==> src/rtl/uart_rx_param.sv <==
// Parametrised UART receiver: 2-flop input synchroniser, mid-bit sampling,
// start-bit glitch rejection, optional even/odd parity, 1 or 2 stop bits,
// and parity / framing / break flags delivered with a one-cycle valid pulse.
module uart_rx_param #(
    parameter int CLKS_PER_BIT = 87,
    parameter int DATA_BITS    = 8,
    parameter int PARITY_MODE  = 0,   // 0 none, 1 even, 2 odd
    parameter int STOP_BITS    = 1
) (
    input  logic                 i_Clk,
    input  logic                 i_Rst_n,
    input  logic                 i_Rx_Serial,
    output logic                 o_Rx_DV,
    output logic [DATA_BITS-1:0] o_Rx_Data,
    output logic                 o_Parity_Err,
    output logic                 o_Frame_Err,
    output logic                 o_Break,
    output logic                 o_Busy
);
    localparam int               IDX_W     = $clog2(DATA_BITS);
    localparam logic [15:0]      HALF_CNT  = 16'((CLKS_PER_BIT - 1) / 2);
    localparam logic [15:0]      FULL_CNT  = 16'(CLKS_PER_BIT - 1);
    localparam logic [IDX_W-1:0] LAST_IDX  = IDX_W'(DATA_BITS - 1);
    localparam logic             LAST_STOP = 1'(STOP_BITS - 1);
    localparam logic             ODD       = (PARITY_MODE == 2);
    localparam bit               HAS_PAR   = (PARITY_MODE != 0);

    if (PARITY_MODE < 0 || PARITY_MODE > 2) begin : g_bad_parity
        $error("uart_rx_param: PARITY_MODE must be 0, 1 or 2");
    end
    if (DATA_BITS < 5 || DATA_BITS > 9) begin : g_bad_data
        $error("uart_rx_param: DATA_BITS must be 5..9");
    end
    if (STOP_BITS < 1 || STOP_BITS > 2) begin : g_bad_stop
        $error("uart_rx_param: STOP_BITS must be 1 or 2");
    end
    if (CLKS_PER_BIT < 4 || CLKS_PER_BIT > 65535) begin : g_bad_cpb
        $error("uart_rx_param: CLKS_PER_BIT must be 4..65535");
    end

    typedef enum logic [2:0] {
        IDLE   = 3'd0,
        START  = 3'd1,
        DATA   = 3'd2,
        PARITY = 3'd3,
        STOP   = 3'd4,
        DONE   = 3'd5
    } state_t;

    state_t               state;
    logic                 rx_meta, rx_s;
    logic [15:0]          cnt;
    logic [IDX_W-1:0]     bit_idx;
    logic                 stop_idx;
    logic [DATA_BITS-1:0] shreg;
    logic                 par_bit;
    logic                 frame_lat;

    // Two-flop synchroniser; presets to idle-high so reset never looks like a start bit
    always_ff @(posedge i_Clk or negedge i_Rst_n) begin
        if (!i_Rst_n) begin
            rx_meta <= 1'b1;
            rx_s    <= 1'b1;
        end else begin
            rx_meta <= i_Rx_Serial;
            rx_s    <= rx_meta;
        end
    end

    // Receive FSM with registered word, flags and valid pulse
    always_ff @(posedge i_Clk or negedge i_Rst_n) begin
        if (!i_Rst_n) begin
            state        <= IDLE;
            cnt          <= '0;
            bit_idx      <= '0;
            stop_idx     <= 1'b0;
            shreg        <= '0;
            par_bit      <= 1'b0;
            frame_lat    <= 1'b0;
            o_Rx_DV      <= 1'b0;
            o_Rx_Data    <= '0;
            o_Parity_Err <= 1'b0;
            o_Frame_Err  <= 1'b0;
            o_Break      <= 1'b0;
        end else begin
            o_Rx_DV <= 1'b0;
            unique case (state)
                IDLE: begin
                    cnt       <= '0;
                    bit_idx   <= '0;
                    stop_idx  <= 1'b0;
                    par_bit   <= 1'b0;
                    frame_lat <= 1'b0;
                    if (!rx_s) state <= START;
                end
                START: begin
                    if (cnt == HALF_CNT) begin
                        cnt     <= '0;
                        bit_idx <= '0;
                        // a start bit that has gone high by mid-bit was only a glitch
                        state   <= rx_s ? IDLE : DATA;
                    end else begin
                        cnt <= cnt + 16'd1;
                    end
                end
                DATA: begin
                    if (cnt == FULL_CNT) begin
                        cnt            <= '0;
                        shreg[bit_idx] <= rx_s;
                        if (bit_idx == LAST_IDX) begin
                            bit_idx <= '0;
                            state   <= HAS_PAR ? PARITY : STOP;
                        end else begin
                            bit_idx <= bit_idx + 1'b1;
                        end
                    end else begin
                        cnt <= cnt + 16'd1;
                    end
                end
                PARITY: begin
                    if (cnt == FULL_CNT) begin
                        cnt     <= '0;
                        par_bit <= rx_s;
                        state   <= STOP;
                    end else begin
                        cnt <= cnt + 16'd1;
                    end
                end
                STOP: begin
                    if (cnt == FULL_CNT) begin
                        cnt <= '0;
                        if (!rx_s) frame_lat <= 1'b1;
                        if (stop_idx == LAST_STOP) state <= DONE;
                        else stop_idx <= 1'b1;
                    end else begin
                        cnt <= cnt + 16'd1;
                    end
                end
                DONE: begin
                    // entered mid-way through the last stop bit, so re-arming here
                    // leaves half a bit of slack for a back-to-back start edge
                    cnt          <= '0;
                    state        <= IDLE;
                    o_Rx_DV      <= 1'b1;
                    o_Rx_Data    <= shreg;
                    o_Parity_Err <= HAS_PAR && ((^shreg ^ par_bit) != ODD);
                    o_Frame_Err  <= frame_lat;
                    o_Break      <= (shreg == '0) && (!HAS_PAR || !par_bit) && frame_lat;
                end
                default: state <= IDLE;
            endcase
        end
    end

    assign o_Busy = (state != IDLE);

endmodule
==> config.mk <==
export PLATFORM = ihp-sg13g2
export DESIGN_NAME = uart_rx_param
export DESIGN_NICKNAME = d
export VERILOG_FILES = /design/src/rtl/uart_rx_param.sv
export SDC_FILE = /design/constraint.sdc
export NUM_CORES = 1
export LEC_CHECK = 0
export BUFFER_PORTS_ARGS = -buffer_cell sg13g2_buf_2
export CORE_MARGIN = 24
export CORE_UTILIZATION = 40
export CTS_CLUSTER_DIAMETER = 30
export DETAILED_ROUTE_END_ITERATION = 7
export MAX_ROUTING_LAYER = Metal4
export SLEW_MARGIN = 40
export SYNTH_ARGS = -nofsm -noshare
export SYNTH_HDL_FRONTEND = slang
export SYNTH_SLANG_ARGS = --single-unit
==> constraint.sdc <==
create_clock -name i_Clk -period 1.8 [get_ports i_Clk]
set_input_delay 0.36 -clock i_Clk [delete_from_list [all_inputs] [get_ports i_Clk]]
set_output_delay 0.36 -clock i_Clk [all_outputs]
set_load 0.01 [all_outputs]
==> results of run 1 <==
-- power by group through the flow --
| stage | Clock [mW] | Combinational [mW] | Sequential (mW) |
|---|---|---|---|
| final | 0.407 | 0.196 | 1.49 |
| after global routing | 0.452 | 0.220 | 1.49 |
| after CTS | 0.416 | 0.195 | 1.48 |
| after detailed placement | 0 | 0.193 | 1.50 |
| after global placement | 0 | 0.187 | 1.50 |
| after floorplan | 0 | 0.148 | 1.49 |
-- logic make-up after synthesis --
| kind of cell | Yosys count | synth area share |
|---|---|---|
| AO/OA/AOI/OAI | 37 | 0.0880 |
| XOR/XNOR | 9 | 0.0315 |
| buffers and inverters | 25 | 0.0381 |
| flip-flops | 45 | 0.532 |
| multiplexers | 16 | 0.0701 |
| other | 1 | 0.00175 |
| AND/OR/NAND/NOR | 106 | 0.238 |
-- final cells by class --
type / count / area, sq um
Clock buffer: 9 / 131
Clock inverter: 3 / 16.3
Fill cell: 595 / 5510
Inverter: 15 / 81.6
Multi-Input combinational cell: 168 / 1770
Sequential cell: 45 / 2200
Tie cell: 1 / 7.26
Timing Repair Buffer: 34 / 274
-- state kept, by name, indices dropped and copies added, names as in the netlist --
signal	cells
state	3
o_Break	1
frame_lat	1
rx_meta	1
stop_idx	1
o_Frame_Err	1
o_Rx_Data	8
shreg	8
cnt	16
o_Rx_DV	1
bit_idx	3
rx_s	1
-- per-stage QoR --
stage	util	setup WS (ns)	cells	total power [mW]	hold slack [ns]
after global routing	0.449	0.202	275	2.16	0.199
after global placement	0.434	0.389	263	1.69	0.184
after detailed placement	0.434	0.360	263	1.69	0.184
final	0.449	0.326	275	2.09	0.196
after CTS	0.449	0.343	275	2.09	0.197
after floorplan	-	0.416	239	1.63	0.184
-- worst max-delay path, delay by kind of cell (launching register included) --
kind / cells / cell delay, ns
AOI/OAI and AO/OA: 2 / 0.17
buffers and inverters: 2 / 0.32
DFF: 1 / 0.25
and+or+nand+nor: 3 / 0.61
-- synthesized netlist by cell type, drive strengths merged (2+ instances only) --
library cell / instances
dfrbpq: 45
nand2: 22
nor2: 20
o21ai: 18
mux2: 16
inv: 15
nand3: 11
a21oi: 10
buf: 10
nand4: 9
nor4: 9
xor2: 8
and2: 7
nor3: 7
or2: 5
a22oi: 4
nand3b: 4
nor2b: 4
a21o: 3
a221oi: 2
and3: 2
nand2b: 2
or3: 2
-- layer usage --
layer   routed length, microns  track usage
Metal3                    2960       0.0648
Metal5                       0            -
Metal4                     137      0.00125
Metal2                    3250       0.0979
-- path summary, 6_finish.rpt --
kind,startpoint,endpoint,slack (ns),depth (start not counted)
max in group asynchronous,i_Rst_n,bit_idx[2]$_DFFE_PN0P_,0.94,3
worst max register to register,cnt[2]$_DFFE_PN0P_,cnt[1]$_DFFE_PN0P_,0.33,7
worst min register to register,rx_meta$_DFF_PN1_,rx_s$_DFF_PN1_,0.20,0
worst min-delay path,rx_meta$_DFF_PN1_,rx_s$_DFF_PN1_,0.20,0
min in group asynchronous,i_Rst_n,cnt[3]$_DFFE_PN0P_,0.38,1
worst max-delay path,cnt[2]$_DFFE_PN0P_,cnt[1]$_DFFE_PN0P_,0.33,7
==> impl_results.md, run 1 <==
* CP dominant cell by count: buf_1
* Detailed-placement wirelength estimate at 4800 microns
* CP max stage cell: dfrbpq_1
* Clock Path Buffers at 2
* Hold-fix buffers, CTS at 0
* Layout cell share with drive strength beyond 1 at 0.0982
* Commonest non-fill, non-tap cell in the layout: dfrbpq_1
* Clock power share at 0.195
* DRT Wirelength at 6340 microns
* Number of distinct library cells after synthesis at 30
* Fmax at 0.678 GHz
* Final Cell Area at 4490 sq um
* DR WL/cell at 23.1 microns
* Final slew viol count at 0
* Yosys warns at 1
* Crit-path cells: nand3_1 > nor4_2 > nand2_1 > buf_1 > buf_1 > a21oi_1 > o21ai_1
* Yosys top cell by area: dfrbpq_1
* Clk_skew at 0.00813 ns
* H-tree Lvls at 3
* Number of top-level pins at 16
* Sum Neg Setup Slack at 0 ns
* N_diodes at 0
* Largest net degree at the start of global routing at 9
* Core Region at 10000 sq um
* Ranking of synthesized cells by area: dfrbpq_1 (53%), mux2_1 (7.0%), o21ai_1 (3.9%)
* CTS buffer count at 9
* First-pass GRT wire length at 10100 microns
* Via Count at 1723
* Mapped Cells at 239
* Initial Util at 0.414
* Final number of setup-violating endpoints at 0
* Hold WC Path Type: reg2reg
* Grt ovf at 0
* Global Route Usage Sum at 0.0556
* Post-synth net total at 242
* Worst-Margin Slew at 0.406 ns
* CP arrival at 1.59 ns
* Max Cap Viol at 0
* Sequential share of the synthesized area at 0.532
* Internal at 1.71 mW
* Run status: finished, final reports clean
* CTS Root Cell: buf_4
* Max-fanout violation count at 0
* Vias in the first global route at 1706
* Total die area at 22400 sq um
* CP endpoint kind: flop
* Clock-pin slew on the worst setup and hold paths at 0.05 ns
* Final Cycle Share at 0.819
* # Taps at 0
* Port bufs at 14
* NetSw at 0.382 mW
* Final Hold Viols at 0
* Commonest cells after routing, fill and taps aside: dfrbpq_1 (45), nand2_1 (22), nor2_1 (20), buf_1 (19)
* Synthesis-to-layout area growth at 8.32%
* Mapped cell area at 4140 sq um
* Dominant synthesized flop cell: dfrbpq_1
* DP Area at 4340 sq um
* CTS tree: done
* Global placement routability congestion at 0.547
* Seq pwr share at 0.712
* Row count at 26
* CP Launch Type: flop
* Clock Latency Late Sink at 0.23 ns
* RSZ-0062 raised after global routing: no
* WP data required at 1.91 ns
* CP peak stage delay at 0.25 ns
* DRT iter0 DRCs at 116
* Drt pass-1 iters at 4
* Max-slew headroom at 0.838
* Power density over the cells at 465 nW/um^2
* Switching part of the total at 0.183
* Yosys reg bits at 45
* Cts repair resizes at 0
* Synth top area share at 0.532
* LEAKAGE at 364 nW
* Combinational power share at 0.094
* Initial antenna violation count at 0
* Peak VDD IR at 5.28 mV
* Die Span Y at 150 microns
* CP Max Fanout at 8
* Syn_area_per_cell at 17.3 sq um
* Minimum clock period at 1.47 ns
* CTS Sinks at 45
* Setup bufs post-CTS at 0
* DR DRC count at 0
* Vias/cell at 6.27
* Worst setup path class: reg2reg
* Antenna Nets Post-Route at 0
* Net count, final at 277
* Die width at 150 microns
Power figures use the tool's default switching activity.
==> run 2: changes to the inputs <==
clock period = 1.3 ns   (was 1.8 ns; I/O delays follow)
==> impl_results.md, run 2 (synthesized netlist as in run 1, its figures left out) <==
* Commonest non-fill, non-tap cell in the layout: buf_1
* Fmax at 0.759 GHz
* Hold Path End: rx_meta$_DFF_PN1_
* RSZ-0062 raised after global routing: yes
* H-tree Lvls at 3
* Clock-pin slew on the worst setup and hold paths at 0.05 ns
* Vias/cell at 6.00
* Drt pass-1 iters at 4
* Min-Delay Path Depth at 2
* Commonest cells after routing, fill and taps aside: buf_1 (47), dfrbpq_1 (41), nand2_1 (21)
* Max-fanout violation count at 0
* Total die area at 22400 sq um
* Worst setup path class: reg2reg
* Row count at 26
* Register Area at 2210 sq um
* # Taps at 0
* WP data required at 1.41 ns
* First-pass GRT wire length at 10700 microns
* Initial antenna violation count at 0
* Peak VDD IR at 5.92 mV
* CTS buffer count at 9
* Routed wl Metal4 at 176 microns
* Placed Cells at 286
* Max reg flops at 16
* Core Util, Final at 0.486
* CP arrival at 1.43 ns
* Grt ovf at 0
* DRT iter0 DRCs at 98
* Most flops, register: cnt
* NetSw at 0.520 mW
* CTS tree: done
* Vias in the first global route at 1874
* DR WL/cell at 22.0 microns
* Hold-fix buffers, CTS at 0
* Failing checks: negative setup slack
* Global Route Usage Sum at 0.0584
* Number of top-level pins at 16
* DRT Wirelength at 6760 microns
* Detailed-placement wirelength estimate at 5000 microns
* Worst reg-to-reg setup slack at -0.02 ns
* Port bufs at 14
* N_diodes at 0
* Sum Neg Setup Slack at -0.0412 ns
* Top flop regs: cnt (16), o_Rx_Data (8), shreg (8)
* Global placement routability congestion at 0.548
* Net count, final at 310
* Hold slack final at 0.138 ns
* CP Max Fanout at 4
* CP Launch Type: flop
* Max-slew headroom at 0.903
* Metal3 routed WL at 3020 microns
* Final Cycle Share at 1.01
* Final number of setup-violating endpoints at 7
* RR Startpoint: cnt[9]$_DFFE_PN0P_
* Min-delay src: i_Rx_Serial
* Die width at 150 microns
* Max Cap Viol at 0
* Worst-Margin Slew at 0.244 ns
* Switching part of the total at 0.179
* Layout cell share with drive strength beyond 1 at 0.153
* Clock Path Buffers at 2
* Core Region at 10000 sq um
* Final Cell Area at 4860 sq um
* Fill cells at 563
* Synthesis-to-layout area growth at 17.4%
* CP endpoint kind: flop
* Via Count at 1849
* Worst-case setup margin in the final layout at -0.0170 ns
* DP Area at 4510 sq um
* Final Hold Viols at 0
* Largest net degree at the start of global routing at 9
* Internal at 2.38 mW
* Metal2 WL at 3560 microns
* LEAKAGE at 347 nW
* Run status: complete, but fails checks
* Clk_skew at 0.00362 ns
* Antenna Nets Post-Route at 0
* CTS Root Cell: buf_4
* Minimum clock period at 1.32 ns
* Power density over the cells at 597 nW/um^2
* DR DRC count at 0
* Area of the multi-input gates at 1850 sq um
* CTS Sinks at 45
* Final slew viol count at 0
* Initial Util at 0.414
* Combinational power share at 0.110
* Seq pwr share at 0.700
* Hold WC Path Type: in2reg
* Reg2reg end: shreg[6]$_DFFE_PN0P_
* Clock Latency Late Sink at 0.23 ns
* Clock power share at 0.191
* Reg2reg path depth at 7
* Die Span Y at 150 microns
* Layout Cells excl Fill at 308
[run 2: layout make-up]
type,instances,share of cell area
Tie cell,1,0.00149
Clock inverter,3,0.00336
Sequential cell,45,0.455
Timing Repair Buffer,67,0.116
Clock buffer,9,0.0269
Multi-Input combinational cell,168,0.380
Inverter,15,0.0168
[run 2: metal layers]
layer,vias to the layer above,GRT usage,part of all wire
Metal1,1012,-,-
Metal2,806,0.105,0.53
Metal3,31,0.0672,0.45
Metal4,0,0,0.026
Metal5,-,-,0
[run 2: critical path, cell delays in order, from the launching register on]
cell	delay, ns
dfrbpq_2	0.19
or4_1	0.21
nor4_2	0.20
buf_1	0.13
nand2_2	0.09
buf_1	0.11
nor3_2	0.09
mux2_1	0.17
[run 2: timing repair]
action / 4_1_cts / 5_1_grt
resized for setup: 0 / 21
setup endpoints to repair: 1 / 19
setup buffers: 0 / 10
pin swaps: 0 / 12
[run 2: stage by stage]
stage | setup slack [ns] | power (mW)
6_report | -0.0170 | 2.90
5_1_grt | -0.0923 | 3.03
4_1_cts | -0.00474 | 2.92
3_5_place_dp | 0.0117 | 2.37
3_3_place_gp | 0.0272 | 2.36
2_1_floorplan | -0.0263 | 2.26
[run 2: worst max path at each step]
stage / startpoint / endpoint / slack, ns / depth (start not counted)
CTS: cnt[12]$_DFFE_PN0P_ / bit_idx[2]$_DFFE_PN0P_ / -0.005 / 7
finish: cnt[9]$_DFFE_PN0P_ / shreg[6]$_DFFE_PN0P_ / -0.02 / 7
detailed placement: cnt[12]$_DFFE_PN0P_ / cnt[2]$_DFFE_PN0P_ / 0.01 / 7
global route: cnt[9]$_DFFE_PN0P_ / cnt[2]$_DFFE_PN0P_ / -0.09 / 8
floorplan: cnt[12]$_DFFE_PN0P_ / shreg[1]$_DFFE_PN0P_ / -0.03 / 5
global placement: cnt[12]$_DFFE_PN0P_ / shreg[5]$_DFFE_PN0P_ / 0.03 / 6
[run 2: power groups by stage]
stage / clock network, mW / logic, mW / registers (mW)
after floorplan: 0 / 0.205 / 2.06
after global placement: 0 / 0.309 / 2.05
after detailed placement: 0 / 0.315 / 2.05
after CTS: 0.578 / 0.316 / 2.03
after global routing: 0.637 / 0.358 / 2.04
final: 0.554 / 0.318 / 2.03
==> run 3: changes to the inputs <==
CELL_PAD_IN_SITES_DETAIL_PLACEMENT = 0   (was unset)
CELL_PAD_IN_SITES_GLOBAL_PLACEMENT = 2   (was unset)
CORE_UTILIZATION = 37   (was 40)
PLACE_DENSITY_LB_ADDON = 0.1   (was unset)
==> impl_results.md, run 3 (synthesized netlist as in run 1, its figures left out) <==
* Run status: finished, final reports clean
* CTS buffer count at 9
* Clk_skew at 0.00845 ns
* Global Route Usage Sum at 0.0618
* Antenna Nets Post-Route at 0
* RR Startpoint: cnt[12]$_DFFE_PN0P_
* Worst-Margin Slew at 0.219 ns
* Metal3 routed WL at 3380 microns
* Max reg flops at 16
* N_diodes at 0
* H-tree Lvls at 3
* Number of top-level pins at 16
* DRT Wirelength at 7140 microns
* Hold-fix buffers, CTS at 0
* Metal2 WL at 3750 microns
* LEAKAGE at 387 nW
* Core Util, Final at 0.447
* Final Cycle Share at 0.952
* CTS Sinks at 45
* Initial Util at 0.384
* Placed Cells at 288
* Via Count at 1807
* Hold WC Path Type: in2reg
* Final slew viol count at 0
* CP Max Fanout at 4
* Row count at 27
* Global placement routability congestion at 0.592
* # Taps at 0
* First-pass GRT wire length at 12000 microns
* Top flop regs: cnt (16), o_Rx_Data (8), shreg (8)
* Commonest non-fill, non-tap cell in the layout: dfrbpq_1
* Die width at 154 microns
* Crit-path cells: or4_1 > nor4_2 > buf_2 > nand2_2 > nor4_1 > mux2_1
* Net count, final at 307
* Commonest cells after routing, fill and taps aside: dfrbpq_1 (41), buf_1 (34), buf_2 (27), nor2_1 (20), nand2_1 (20)
* Max-slew headroom at 0.913
* Clock Path Buffers at 2
* Most flops, register: cnt
* Largest net degree at the start of global routing at 9
* Total die area at 23700 sq um
* DP Area at 4550 sq um
* CP peak stage delay at 0.23 ns
* Vias/cell at 5.92
* RSZ-0062 raised after global routing: yes
* WP data required at 1.42 ns
* Minimum clock period at 1.24 ns
* Final Cell Area at 4810 sq um
* Routed wl Metal4 at 17 microns
* DR WL/cell at 23.4 microns
* Clock-pin slew on the worst setup and hold paths at 0.05 ns
* DR DRC count at 0
* Sum Neg Setup Slack at 0 ns
* Peak VDD IR at 6.97 mV
* Vias in the first global route at 1990
* Post-place setup slack at -0.0157 ns
* Detailed-placement wirelength estimate at 5450 microns
* Drt pass-1 iters at 4
* CTS Root Cell: buf_4
* DRT iter0 DRCs at 91
* Power density over the cells at 608 nW/um^2
* Worst setup path class: reg2reg
* Worst-case setup margin in the final layout at 0.0622 ns
* Port bufs at 14
* Final Hold Viols at 0
* Clock Latency Late Sink at 0.23 ns
* Layout cell share with drive strength beyond 1 at 0.170
* CP Launch Type: flop
* Fmax at 0.808 GHz
* CP arrival at 1.35 ns
* Final number of setup-violating endpoints at 0
* Hold slack final at 0.128 ns
* Max-fanout violation count at 0
* Grt ovf at 0
* Die Span Y at 154 microns
* Synthesis-to-layout area growth at 16.2%
* Fill cells at 685
* CP endpoint kind: flop
* Uppermost routed layer: Metal4
* Initial antenna violation count at 0
* Layout Cells excl Fill at 305
* Max Cap Viol at 0
* CP max stage cell: or4_1
* CTS tree: done
* Min-delay src: i_Rx_Serial
* Critical Path Start: cnt[12]$_DFFE_PN0P_
* Total power at 2.93 mW
* Largest delay share family, worst path: simple AND/OR/NAND/NOR gates
* Core Region at 10800 sq um
* Crit path buf inv count at 1
[run 3: final cells by class]
cell class	count	area (sq um)	share of cell area
Inverter	15	81.6	0.0170
Tie cell	1	7.26	0.00151
Clock inverter	3	16.3	0.00339
Clock buffer	9	131	0.0271
Sequential cell	45	2210	0.459
Multi-Input combinational cell	168	1810	0.377
Timing Repair Buffer	64	553	0.115
[run 3: power breakdown]
| group | total, mW | internal, mW | switching (mW) |
|---|---|---|---|
| clock network | 0.578 | 0.262 | 0.316 |
| registers | 2.03 | 1.99 | 0.0462 |
| logic | 0.315 | 0.133 | 0.182 |
[run 3: what timing repair did]
action	4_1_cts	5_1_grt
setup buffers	1	5
cloned	0	0
resized for setup	2	15
endpoints found under the setup margin	4	17
hold endpoints to repair	0	0
pin swaps	1	10
[run 3: layer usage]
layer	global-route usage	vias up
Metal4	0	0
Metal1	-	1005
Metal5	-	-
Metal2	0.108	795
Metal3	0.0738	7
[run 3: worst paths after layout]
kind	to	slack, ns	cells past startpoint
setup / recovery	shreg[2]$_DFFE_PN0P_	0.06	6
hold / removal	rx_meta$_DFF_PN1_	0.13	2
setup reg to reg	shreg[2]$_DFFE_PN0P_	0.06	6
hold reg to reg	rx_s$_DFF_PN1_	0.20	0
max in group asynchronous	shreg[1]$_DFFE_PN0P_	0.67	3
min in group asynchronous	cnt[0]$_DFFE_PN0P_	0.29	1
